**src/rtl/pwm_gate_monitor_pkg.sv**
```systemverilog
// Shared definitions for the flying-capacitor gate-bus monitor.
package pwm_gate_monitor_pkg;

    // Per-pair checker state
    typedef enum logic [2:0] {
        PAIR_UNKNOWN = 3'd0,
        PAIR_P_ON    = 3'd1,
        PAIR_N_ON    = 3'd2,
        PAIR_GAP     = 3'd3,
        PAIR_BOTH_ON = 3'd4
    } pair_state_e;

    // Period measurement FSM encoding
    localparam logic [0:0] MEAS_WAIT_SYNC = 1'b0;
    localparam logic [0:0] MEAS_MEASURE   = 1'b1;

    // Fault flag bit positions
    localparam int unsigned FltShootA  = 0;
    localparam int unsigned FltShootB  = 1;
    localparam int unsigned FltDeadA   = 2;
    localparam int unsigned FltDeadB   = 3;
    localparam int unsigned FltTimeout = 4;
    localparam int unsigned NumFlags   = 5;

    // Gate bus lane positions and polarities
    localparam int unsigned GateP1 = 0;
    localparam int unsigned GateP2 = 1;
    localparam int unsigned GateN1 = 2;
    localparam int unsigned GateN2 = 3;
    localparam logic PmosOnLevel = 1'b0;
    localparam logic NmosOnLevel = 1'b1;

    // Bus value with every device off
    localparam logic [3:0] GateIdle = {~NmosOnLevel, ~NmosOnLevel, ~PmosOnLevel, ~PmosOnLevel};

endpackage

```
**src/rtl/pwm_gate_monitor_pair_checker.sv**
```systemverilog
// Shoot-through and dead-time checker for one complementary gate pair.
module gate_pair_checker
    import pwm_gate_monitor_pkg::*;
#(
    parameter int unsigned MinDeadTime = 2
) (
    input  logic clk_i,
    input  logic rst_i,
    input  logic p_on_i,
    input  logic n_on_i,
    output logic shoot_o,
    output logic dead_o
);

    localparam int unsigned GapW = (MinDeadTime < 2) ? 1 : $clog2(MinDeadTime + 1);
    localparam logic [GapW-1:0] GapMin = GapW'(MinDeadTime);

    pair_state_e     state_q, state_d;
    logic [GapW-1:0] gap_cnt_q, gap_cnt_d;
    // Set when the current gap was entered from a single-on state
    logic            armed_q, armed_d;

    // Next-state, gap counting and violation pulses
    always_comb begin
        state_d   = state_q;
        gap_cnt_d = gap_cnt_q;
        armed_d   = armed_q;
        shoot_o   = 1'b0;
        dead_o    = 1'b0;
        case ({p_on_i, n_on_i})
            2'b11: begin
                state_d = PAIR_BOTH_ON;
                shoot_o = 1'b1;
            end
            2'b00: begin
                state_d = PAIR_GAP;
                if (state_q == PAIR_GAP) begin
                    if (gap_cnt_q < GapMin) begin
                        gap_cnt_d = gap_cnt_q + GapW'(1);
                    end
                end else begin
                    gap_cnt_d = GapW'(1);
                    armed_d   = (state_q == PAIR_P_ON) || (state_q == PAIR_N_ON);
                end
            end
            2'b10: begin
                state_d = PAIR_P_ON;
                dead_o  = (state_q == PAIR_N_ON) ||
                          ((state_q == PAIR_GAP) && armed_q && (gap_cnt_q < GapMin));
            end
            2'b01: begin
                state_d = PAIR_N_ON;
                dead_o  = (state_q == PAIR_P_ON) ||
                          ((state_q == PAIR_GAP) && armed_q && (gap_cnt_q < GapMin));
            end
            default: ;
        endcase
    end

    // State registers
    always_ff @(posedge clk_i or posedge rst_i) begin
        if (rst_i) begin
            state_q   <= PAIR_UNKNOWN;
            gap_cnt_q <= '0;
            armed_q   <= 1'b0;
        end else begin
            state_q   <= state_d;
            gap_cnt_q <= gap_cnt_d;
            armed_q   <= armed_d;
        end
    end

endmodule

```
**src/rtl/pwm_gate_monitor.sv**
```systemverilog
// Receive-side monitor of the 3-level gate bus: period/duty measurement
// plus shoot-through, dead-time and sync-timeout fault latching.
module pwm_gate_monitor
    import pwm_gate_monitor_pkg::*;
#(
    parameter int unsigned CountWidth  = 8,
    parameter int unsigned MinDeadTime = 2,
    parameter int unsigned MaxPeriod   = 255
) (
    input  logic                  clk_i,
    input  logic                  rst_i,
    input  logic [3:0]            pwm_i,
    input  logic                  sync_i,
    input  logic                  clear_i,
    output logic [CountWidth-1:0] duty_d1_o,
    output logic [CountWidth-1:0] duty_d2_o,
    output logic [CountWidth-1:0] period_o,
    output logic                  valid_o,
    output logic [NumFlags-1:0]   fault_flags_o,
    output logic                  trip_o
);

    localparam logic [CountWidth-1:0] CntMax     = '1;
    localparam logic [CountWidth-1:0] CntTimeout = CountWidth'(MaxPeriod);
    localparam logic [CountWidth-1:0] CntOne     = CountWidth'(1);

    logic [3:0]            pwm_q, pwm_d;
    logic                  sync_q, sync_d;
    logic [0:0]            meas_q, meas_d;
    logic [CountWidth-1:0] period_cnt_q, period_cnt_d;
    logic [CountWidth-1:0] on1_cnt_q, on1_cnt_d;
    logic [CountWidth-1:0] on2_cnt_q, on2_cnt_d;
    logic [CountWidth-1:0] duty1_q, duty1_d;
    logic [CountWidth-1:0] duty2_q, duty2_d;
    logic [CountWidth-1:0] period_q, period_d;
    logic                  valid_q, valid_d;
    logic [NumFlags-1:0]   flags_q, flags_d;
    logic                  trip_q, trip_d;

    logic p1_on, p2_on, n1_on, n2_on;
    logic shoot_a, shoot_b, dead_a, dead_b, timeout;
    logic [NumFlags-1:0] flag_set;

    function automatic logic [CountWidth-1:0] sat_inc(input logic [CountWidth-1:0] v,
                                                      input logic en);
        if (en && (v != CntMax)) return v + CntOne;
        return v;
    endfunction

    // Device on-state decode from the registered bus
    always_comb begin
        p1_on = (pwm_q[GateP1] == PmosOnLevel);
        p2_on = (pwm_q[GateP2] == PmosOnLevel);
        n1_on = (pwm_q[GateN1] == NmosOnLevel);
        n2_on = (pwm_q[GateN2] == NmosOnLevel);
    end

    gate_pair_checker #(.MinDeadTime(MinDeadTime)) u_pair_a (
        .clk_i   (clk_i),
        .rst_i   (rst_i),
        .p_on_i  (p1_on),
        .n_on_i  (n2_on),
        .shoot_o (shoot_a),
        .dead_o  (dead_a)
    );

    gate_pair_checker #(.MinDeadTime(MinDeadTime)) u_pair_b (
        .clk_i   (clk_i),
        .rst_i   (rst_i),
        .p_on_i  (p2_on),
        .n_on_i  (n1_on),
        .shoot_o (shoot_b),
        .dead_o  (dead_b)
    );

    // Period/duty measurement; the window includes its own sync cycle
    always_comb begin
        pwm_d        = pwm_i;
        sync_d       = sync_i;
        meas_d       = meas_q;
        period_cnt_d = period_cnt_q;
        on1_cnt_d    = on1_cnt_q;
        on2_cnt_d    = on2_cnt_q;
        duty1_d      = duty1_q;
        duty2_d      = duty2_q;
        period_d     = period_q;
        valid_d      = 1'b0;
        timeout      = 1'b0;
        case (meas_q)
            MEAS_WAIT_SYNC: begin
                period_cnt_d = '0;
                on1_cnt_d    = '0;
                on2_cnt_d    = '0;
                if (sync_q) begin
                    meas_d       = MEAS_MEASURE;
                    period_cnt_d = CntOne;
                    on1_cnt_d    = {{(CountWidth-1){1'b0}}, p1_on};
                    on2_cnt_d    = {{(CountWidth-1){1'b0}}, p2_on};
                end
            end
            default: begin
                if (sync_q) begin
                    duty1_d      = on1_cnt_q;
                    duty2_d      = on2_cnt_q;
                    period_d     = period_cnt_q;
                    valid_d      = 1'b1;
                    period_cnt_d = CntOne;
                    on1_cnt_d    = {{(CountWidth-1){1'b0}}, p1_on};
                    on2_cnt_d    = {{(CountWidth-1){1'b0}}, p2_on};
                end else if (period_cnt_q >= CntTimeout) begin
                    timeout      = 1'b1;
                    meas_d       = MEAS_WAIT_SYNC;
                    period_cnt_d = '0;
                    on1_cnt_d    = '0;
                    on2_cnt_d    = '0;
                end else begin
                    period_cnt_d = sat_inc(period_cnt_q, 1'b1);
                    on1_cnt_d    = sat_inc(on1_cnt_q, p1_on);
                    on2_cnt_d    = sat_inc(on2_cnt_q, p2_on);
                end
            end
        endcase
    end

    // Sticky fault flags; a new fault in the clear cycle survives the clear
    always_comb begin
        flag_set             = '0;
        flag_set[FltShootA]  = shoot_a;
        flag_set[FltShootB]  = shoot_b;
        flag_set[FltDeadA]   = dead_a;
        flag_set[FltDeadB]   = dead_b;
        flag_set[FltTimeout] = timeout;
        flags_d = (clear_i ? '0 : flags_q) | flag_set;
        trip_d  = |flags_q;
    end

    // All monitor state registers
    always_ff @(posedge clk_i or posedge rst_i) begin
        if (rst_i) begin
            pwm_q        <= GateIdle;
            sync_q       <= 1'b0;
            meas_q       <= MEAS_WAIT_SYNC;
            period_cnt_q <= '0;
            on1_cnt_q    <= '0;
            on2_cnt_q    <= '0;
            duty1_q      <= '0;
            duty2_q      <= '0;
            period_q     <= '0;
            valid_q      <= 1'b0;
            flags_q      <= '0;
            trip_q       <= 1'b0;
        end else begin
            pwm_q        <= pwm_d;
            sync_q       <= sync_d;
            meas_q       <= meas_d;
            period_cnt_q <= period_cnt_d;
            on1_cnt_q    <= on1_cnt_d;
            on2_cnt_q    <= on2_cnt_d;
            duty1_q      <= duty1_d;
            duty2_q      <= duty2_d;
            period_q     <= period_d;
            valid_q      <= valid_d;
            flags_q      <= flags_d;
            trip_q       <= trip_d;
        end
    end

    assign duty_d1_o     = duty1_q;
    assign duty_d2_o     = duty2_q;
    assign period_o      = period_q;
    assign valid_o       = valid_q;
    assign fault_flags_o = flags_q;
    assign trip_o        = trip_q;

endmodule

```
**config.mk**
```make
export PLATFORM = asap7
export DESIGN_NAME = pwm_gate_monitor
export DESIGN_NICKNAME = d
export VERILOG_FILES = /design/src/rtl/pwm_gate_monitor_pkg.sv /design/src/rtl/pwm_gate_monitor_pair_checker.sv /design/src/rtl/pwm_gate_monitor.sv
export SDC_FILE = /design/constraint.sdc
export NUM_CORES = 1
export LEC_CHECK = 0
export BUFFER_PORTS_ARGS = -buffer_cell BUFx2_ASAP7_75t_R
export CAP_MARGIN = 20
export CORE_MARGIN = 1
export CORE_UTILIZATION = 45
export CORNER = BC
export CTS_CLUSTER_DIAMETER = 8
export CTS_CLUSTER_SIZE = 25
export DETAILED_ROUTE_END_ITERATION = 7
export GPL_TIMING_DRIVEN = 0
export MAX_ROUTING_LAYER = M5
export PLACE_DENSITY = 0.79
export SYNTH_ARGS = -nofsm -noshare
export SYNTH_HDL_FRONTEND = slang
export SYNTH_HIERARCHICAL = 1
export SYNTH_MINIMUM_KEEP_SIZE = 0
export SYNTH_SLANG_ARGS = --single-unit
```
**constraint.sdc**
```tcl
# times in ps, capacitances in fF
create_clock -name clk_i -period 180 [get_ports clk_i]
set_clock_uncertainty 10 [all_clocks]
set_input_delay 27 -clock clk_i [delete_from_list [all_inputs] [get_ports clk_i]]
set_output_delay 27 -clock clk_i [all_outputs]
set_load 5 [all_outputs]
```
==> metrics, run 1 <==
grt total ovfl 0; RePlAce Congestion 0.593; status finished clean; Max-slew headroom 0.307; top cell type's share of synthesized area 0.575; Hold Crit Class input port to register; I/O pin total 39; antenna cells 0; Die Wd 12.3 um; crit path DAT 198 ps; core area 102 um2; Post-DP HPWL 563 um; IO buf count 38; Sink Count 73; GRT Resource Usage Total 0.0913; final hold violations 0; via count 3291; required time worst endpoint 202 ps; antenna-violating nets left 0; final setup vio count 0; CTS tree built; first-pass GRT wire length 1.37 mm; total placed cells including tap cells 491; vias in the first global route 3043; NumNets Final 495; syn avg cell area 0.156 um2; sequential-to-total area share from yosys stat 0.575; WL/cell 1.47 um; ys flop type DFFASRHQNx1; Post-Synthesis Cells 309; post-route total power 1.23 mW; cell chosen for the clock root BUFx2; Final Worst Setup Slack 3.66 ps; number of buffers created by CTS 9; Die ar. 152 um2; via/cell ratio 5.82; DRT iter0 DRCs 76; post-synthesis cell type count 31; Clock Latency Late Sink 46 ps; largest net degree at the start of global routing 62; site row count 37; post-place setup slack -13.1 ps; most numerous cell in the Yosys netlist DFFASRHQNx1; synth top area cells DFFASRHQNx1 58%, OA21x2 6.2%, NAND2x1 5.6%, INVx1 5.3%, OAI21x1 3.2%; CTS max path bufs 2; H-tree levels 3; worst vdd ir 6.29 mV; Starting Density 0.469; YS warnings 34; fmax 5670 MHz; Synth area leader DFFASRHQNx1; Final min period 176 ps; Critical Path End Type register; RSZ-0062 raised after global routing false; Async SR Flop Fraction 1.00; synthesized area 48.1 um2; Crit Path Category register to register; share of cells above drive strength 1 0.379; fin. max-slew vios 0; Area growth, synth to finish 30.2%; Worst-Margin Slew 222 ps; crit start category register; setup TNS 0 ps; top cells by count, synth 73 x DFFASRHQNx1, 58 x INVx1, 31 x NAND2x1; # DRC 0; leak pwr 30.3 nW; drt first pass iters 3; max cap viols 0; fin crit share 0.980; number of synthesized register bits 73; Layout Cells excl Fill 565; CP max FO 4; Pwr Density 19600 nW/um2; Clock transition at path regs 26 ps; Chip Height 12.3 um; Total Routed Length 830 um
==> timing repair <==
item                                    in CTS  in global routing
pin swaps                                    5                  7
setup buffers                               21                 12
gates cloned                                 1                  0
endpoints found under the setup margin      17                 22
endpoints found under the hold margin       22                 12
hold buffers                                21                  6
resized for setup                            3                  1
==> per-stage QoR <==
stage                      util  cell area [um2]  hold WS, ps
after floorplan               -             51.2         7.03
after global placement    0.548             56.2         18.1
after detailed placement  0.548             56.2         18.1
after CTS                 0.599             61.4        0.161
after global routing      0.611             62.6       0.0172
final                     0.611             62.6         3.98
==> power breakdown <==
group	internal (mW)	total (mW)	switching, mW	leakage (nW)
clock network	0.201	0.402	0.201	1.24
logic	0.131	0.286	0.155	20.8
registers	0.505	0.539	0.0341	8.19
==> area by class of cell <==
type | instances | area, um2
clock buffers | 14 | 1.55
well taps | 74 | 2.16
repair buffers | 99 | 7.77
fillers | 522 | 39.9
inverters | 58 | 2.55
flip-flops and latches | 73 | 27.7
multi-input cells | 164 | 16.8
tie cells | 73 | 3.19
plain buffers | 9 | 0.904
clock inverters | 1 | 0.0729
==> cells in the final DEF (no fill, tap or decap), drive strengths merged, types with 2 or more instances in the layout <==
cell and instances:
NAND2 31, DFFASRHQN 73, TIEHI 73, AND2 7, XNOR2 3, AND3 10
INV 59, OR2 8, AOI21 6, NOR2 5, BUF 122, AND4 4
OA21 29, OA31 2, AO21 14, XOR2 2, OR4 9, OA211 8
OAI21 13, OR3 9
==> path summary, 6_finish.rpt <==
check | startpoint | to | slack [ps] | depth (start not counted)
min in group asynchronous | rst_i | u_pair_a/state_q[2]$_DFF_PP0_ | 14 | 5
setup / recovery | period_cnt_q[6]$_DFF_PP0_ | on1_cnt_q[0]$_DFFE_PP0P_ | 4 | 5
hold / removal | sync_i | sync_q$_DFF_PP0_ | 4 | 4
max in group asynchronous | rst_i | pwm_q[0]$_DFF_PP1_ | 53 | 4
setup reg to reg | period_cnt_q[6]$_DFF_PP0_ | on1_cnt_q[0]$_DFFE_PP0P_ | 4 | 5
hold reg to reg | period_cnt_q[7]$_DFF_PP0_ | period_cnt_q[7]$_DFF_PP0_ | 34 | 1
==> cells by family after synthesis <==
family	after synthesis	share of synthesized area
simple gates	85	0.164
compound gates	74	0.167
flops	73	0.575
buf+inv	69	0.0737
xor+xnor	5	0.0173
other cells	3	0.00273
==> state kept, by name, indices dropped and copies added (netlist names) <==
signal,count
valid_o,1
duty_d2_o,8
period_o,8
u_pair_a/state_q,3
fault_flags_o,5
trip_o,1
u_pair_a/gap_cnt_q,2
on2_cnt_q,8
u_pair_a/armed_q,1
pwm_q,4
u_pair_b/armed_q,1
duty_d1_o,8
sync_q,1
u_pair_b/gap_cnt_q,2
u_pair_b/state_q,3
meas_q,1
on1_cnt_q,8
period_cnt_q,8
==> critical path: stages (launching register included) <==
cell,delay [ps]
DFFASRHQNx1,54
OR4x1,32
OA211x2,28
BUFx6f,15
AND3x1,13
AOI21x1,9
==> layer usage <==
metal | global-route usage | up-vias | routed length (um)
M5 | 0.0301 | 0 | 25
M3 | 0.141 | 185 | 432
M4 | 0.0185 | 29 | 79
M1 | - | 1274 | -
M6 | - | 0 | 0
M2 | 0.154 | 1803 | 293
M7 | - | - | 0
(Power assumes the default switching activity.)
==> inputs of run 2 (changes only) <==
Settings changed: CORE_UTILIZATION 45 to 48, PLACE_DENSITY 0.79 to 0.82.
==> run 2 against run 1 <==
Compared with the run above:
- critical endpoint is now on2_cnt_q[7]$_DFFE_PP0P_
- setup slack lost 2.2 ps
- first-iteration DRC count grew 18%
- largest cell class unchanged
- global-route usage grew 0.47 points
- highest routed layer unchanged
- cell count grew 0.35%
- die area shrank 5.2%
==> metrics, run 2 (synthesis results as in run 1) <==
NumNets Final 498 (+0.61%); crit start category register; Crit Path Category register to register; CP max stage cell DFFASRHQNx1; post-route total power 1.26 mW (+2.5%); GR Util M3 0.156 (+0.0150); Post-DP HPWL 568 um (+0.83%); Area growth, synth to finish 31.0%; fmax 5600 MHz (-1.2%); Pwr Density 20000 nW/um2 (+1.9%); R2R Setup Slk 1 ps (-2 ps); H-tree levels 3 (unchanged); max cap viols 0 (unchanged); Die ar. 144 um2 (-5.2%); largest net degree at the start of global routing 62 (unchanged); CP max stage delay 47 ps (-7 ps); GRT Resource Usage Total 0.0960 (+0.00469); CTS tree built; antenna-violating nets left 0 (unchanged); via/cell ratio 5.98 (+2.7%); commonest non-fill, non-tap cell in the layout BUFx2; leak pwr 31.0 nW (+2.4%); # DRC 0 (unchanged); crit path DAT 202 ps (+3 ps); fin. max-slew vios 0 (unchanged); delay-heaviest family, CP simple AND/OR/NAND/NOR gates; Max-slew headroom 0.336 (+0.0290); R2R Path Start on2_cnt_q[2]$_DFFE_PP0P_; M2 Usage GRT 0.162 (+0.00758); drt first pass iters 3 (unchanged); grt M4 use 0.0223 (+0.00375); Total Routed Length 862 um (+3.9%); IO buf count 38 (unchanged); RePlAce Congestion 0.575 (-3.0%); Buf+Inv Stages, Crit Path 1 (unchanged); post-place setup slack -12.9 ps (+0.135 ps); via count 3393 (+3.1%); grt total ovfl 0 (unchanged); share of cells above drive strength 1 0.384 (+0.00502); Starting Density 0.498 (+0.0288); CP cell instances OR4x1, OR2x2, BUFx6f, OR3x1, AOI21x1; worst vdd ir 5.72 mV (-9.1%); Hold Crit Class input port to async pin; number of buffers created by CTS 9 (unchanged); Chip Height 12.0 um (-2.7%); final hold violations 0 (unchanged); Die Wd 12.0 um (-2.7%); Clock Latency Late Sink 47 ps (about the same); Final Worst Setup Slack 1.48 ps (-2.18 ps); antenna cells 0 (unchanged); Sink Count 73 (unchanged); DRT iter0 DRCs 90 (+18%); fin crit share 0.992 (+0.0121); site row count 36 (-2.7%); status finished clean; vias in the first global route 3213 (+5.6%); WL/cell 1.52 um (+3.5%); cell chosen for the clock root BUFx2; first-pass GRT wire length 1.43 mm (+4.4%); Critical Path End Type register; core area 96.6 um2 (-5.8%); R2R depth 5 (unchanged); CP max FO 8 (+4); required time worst endpoint 203 ps (about the same); Final min period 179 ps (+2.18 ps); I/O pin total 39 (unchanged); final setup vio count 0 (unchanged); busiest grt layer M2; CTS max path bufs 2 (unchanged); Clock transition at path regs 27 ps (about the same); Worst R2R End on2_cnt_q[7]$_DFFE_PP0P_; most frequent cells in the layout 75 x BUFx2, 73 x DFFASRHQNx1, 73 x TIEHIx1; critical path startpoint on2_cnt_q[2]$_DFFE_PP0P_; Worst-Margin Slew 212 ps (-9.27 ps)
[run 2: layout make-up]
cell class / instances / area, um2
Tie cell: 73 / 3.19
Inverter: 58 / 2.55
Sequential cell: 73 / 27.7
Fill cell: 478 / 33.6
Tap cell: 72 / 2.10
Timing Repair Buffer: 101 / 7.99
Clock buffer: 13 / 1.53
Multi-Input combinational cell: 164 / 16.8
Clock inverter: 3 / 0.219
Buffer: 10 / 0.991
[run 2: worst max path at each step]
| stage | slack (ps) | cells after the start | endpoint |
|---|---|---|---|
| finish | 1 | 5 | on2_cnt_q[7]$_DFFE_PP0P_ |
| global placement | -10 | 5 | on1_cnt_q[1]$_DFFE_PP0P_ |
| global route | -1 | 5 | on2_cnt_q[7]$_DFFE_PP0P_ |
| CTS | -4 | 6 | on1_cnt_q[4]$_DFFE_PP0P_ |
| detailed placement | -13 | 5 | on1_cnt_q[2]$_DFFE_PP0P_ |
| floorplan | -3 | 5 | on1_cnt_q[1]$_DFFE_PP0P_ |
[run 2: routing by layer]
layer | wire, um | part of all wire
M7 | 0 | 0
M6 | 0 | 0
M5 | 20 | 0.023
M4 | 76 | 0.088
M3 | 444 | 0.52
M2 | 320 | 0.37
[run 2: where the power goes]
| part | switching (mW) | total (mW) | internal [mW] |
|---|---|---|---|
| clock | 0.217 | 0.430 | 0.213 |
| combinational | 0.158 | 0.290 | 0.132 |
| sequential | 0.0326 | 0.537 | 0.505 |
| total | 0.408 | 1.26 | 0.850 |
[run 2: worst register-to-register path, stage by stage (launching register included)]
cell	delay, ps
DFFASRHQNx1	47
OR4x1	38
OR2x2	22
BUFx6f	15
OR3x1	24
AOI21x1	10
[run 2: metrics by stage]
stage | hold WS [ps] | std cells | utilization | instance area, um2 | TNS (ps)
6_report | 1.26 | 567 | 0.652 | 63.0 | 0
5_1_grt | 0.0417 | 567 | 0.652 | 63.0 | -1.05
4_1_cts | 0.476 | 550 | 0.637 | 61.5 | -9.54
3_5_place_dp | 18.2 | 489 | 0.581 | 56.1 | -106
3_3_place_gp | 18.1 | 489 | 0.581 | 56.1 | -78.5
2_1_floorplan | 7.03 | 379 | - | 51.2 | -6.71
[run 2: timing repair]
action / in CTS / in global routing
resized for setup: 3 / 1
setup buffers: 23 / 15
endpoints found under the setup margin: 17 / 22
pin swaps: 4 / 6
hold buffers: 21 / 3
cloned: 1 / 0
endpoints found under the hold margin: 22 / 3
==> inputs of run 3 (changes only) <==
Settings changed: REMOVE_ABC_BUFFERS from default to 1.
==> run 3 against run 2 <==
Compared with the run above:
- combinational power barely moved
- via count decreased by 3.5%
- cell area fell by 1.2%
- hold slack better by 1.3 ps
- maximum frequency is essentially flat
- register-to-register slack is essentially flat
- critical path type unchanged
- highest routed layer unchanged
==> metrics, run 3 (synthesis results as in run 1) <==
Layout Cells excl Fill 555 (-2.1%); via count 3275 (-3.5%); Reg area 27.7 um2 (unchanged); max cap viols 0 (unchanged); Worst-Margin Slew 99.0 ps (-113 ps); cell chosen for the clock root BUFx2; worst vdd ir 7.39 mV (+29%); IO buf count 38 (unchanged); Area growth, synth to finish 29.5%; RePlAce Congestion 0.557 (-3.1%); drt first pass iters 4 (+1); post-layout util 0.645 (-0.00755); grt total ovfl 0 (unchanged); first-pass GRT wire length 1.37 mm (-4.3%); site row count 36 (unchanged); total placed cells including tap cells 481 (-1.6%); fin crit share 0.993 (about the same); final hold violations 0 (unchanged); Post-DP HPWL 540 um (-4.9%); M3 routed WL 428 um (-3.6%); Starting Density 0.498 (unchanged); Clock Latency Late Sink 47 ps (about the same); leak pwr 29.9 nW (-3.7%); Sink Count 73 (unchanged); H-tree levels 3 (unchanged); placed inst area 55.8 um2 (-0.60%); Final Worst Setup Slack 1.32 ps (-0.168 ps); crit start category register; NumNets Final 486 (-2.4%); most frequent cells in the layout 73 x DFFASRHQNx1, 73 x TIEHIx1, 71 x BUFx2; share of cells above drive strength 1 0.371 (-0.0132); antenna cells 0 (unchanged); Hold Crit Class input port to register; WL/cell 1.46 um (-4.1%); CP max FO 4 (-4); final setup vio count 0 (unchanged); post-route total power 1.23 mW (-2.1%); fmax 5600 MHz (about the same); core area 96.6 um2 (unchanged); Die Wd 12.0 um (unchanged); Max-slew headroom 0.691 (+0.355); DRT iter0 DRCs 86 (-4.4%); WL M2 285 um (-11%); Critical Path End Type register; source of the worst hold timing path clear_i; WHS 2.59 ps (+1.32 ps); Crit Path Category register to register; Total Routed Length 809 um (-6.1%); Die ar. 144 um2 (unchanged); # DRC 0 (unchanged); status finished clean; CTS tree built; Pwr Density 19800 nW/um2 (-0.92%); fin. max-slew vios 0 (unchanged); fin area 62.3 um2 (-1.2%); number of buffers created by CTS 9 (unchanged); WL M4 67 um (-12%); largest net degree at the start of global routing 34 (-45%); area of the multi-input gates 16.8 um2 (+0.35%); I/O pin total 39 (unchanged); Chip Height 12.0 um (unchanged); Fillers 481 (+0.63%); crit path DAT 202 ps (about the same); CTS max path bufs 2 (unchanged); setup TNS 0 ps (unchanged); required time worst endpoint 204 ps (about the same); post-place setup slack -36.1 ps (-23.1 ps); R2R Path Start on2_cnt_q[3]$_DFFE_PP0P_; antenna-violating nets left 0 (unchanged); critical path startpoint on2_cnt_q[3]$_DFFE_PP0P_; GRT Resource Usage Total 0.0919 (-0.00413); RSZ-0062 raised after global routing true; Clock transition at path regs 27 ps (about the same); Final min period 179 ps (+0.168 ps); via/cell ratio 5.90 (-1.4%); vias in the first global route 3061 (-4.7%)
-- run 3: cell count changes in the layout (fill, tap and decap cells not counted), moves of 2 or more --
cell	before	now
BUFx8	1	3
BUFx2	75	71
BUFx12	3	1
BUFx3	41	33
INVx3	3	1
INVx4	0	2
BUFx6f	4	2
-- run 3: worst paths after layout --
kind / to / slack, ps / depth (start not counted)
max in group asynchronous: pwm_q[1]$_DFF_PP1_ / 59 / 6
max: on2_cnt_q[2]$_DFFE_PP0P_ / 1 / 4
max reg2reg: on2_cnt_q[2]$_DFFE_PP0P_ / 1 / 4
min reg2reg: u_pair_b/gap_cnt_q[1]$_DFFE_PP0P_ / 35 / 1
min: fault_flags_o[2]$_DFF_PP0_ / 3 / 4
min in group asynchronous: u_pair_a/armed_q$_DFFE_PP0P_ / 13 / 5
-- run 3: routing by layer --
metal	global-route usage	up-vias	part of all wire
M7	-	-	0
M3	0.146	199	0.53
M6	-	0	0
M2	0.155	1788	0.35
M1	-	1256	-
M4	0.0152	32	0.083
M5	0.0286	0	0.033
-- run 3: final cells by class --
| class | count | share of cell area |
|---|---|---|
| repair buffers | 99 | 0.133 |
| multi-input cells | 164 | 0.270 |
| flip-flops and latches | 73 | 0.444 |
| tie cells | 73 | 0.0513 |
| well taps | 72 | 0.0337 |
| inverters | 58 | 0.0410 |
| clock inverters | 3 | 0.00398 |
| clock buffers | 13 | 0.0227 |
-- run 3: what timing repair did --
action,4_1_cts,5_1_grt
setup buffers,25,9
hold endpoints to repair,50,2
hold buffers,22,2
resized for setup,1,0
setup endpoints to repair,34,11
pin swaps,2,4
-- run 3: report_power, final --
| part | leakage [nW] | switching [mW] | internal, mW |
|---|---|---|---|
| Clock | 1.26 | 0.215 | 0.189 |
| Sequential | 8.19 | 0.0344 | 0.504 |
| Combinational | 20.4 | 0.155 | 0.135 |
-- run 3: worst max-delay path, stage by stage, from the launching register on --
cell and delay, ps:
DFFASRHQNx1 50, OR4x1 39, OA211x2 31, XNOR2x2 22
AND2x2 14
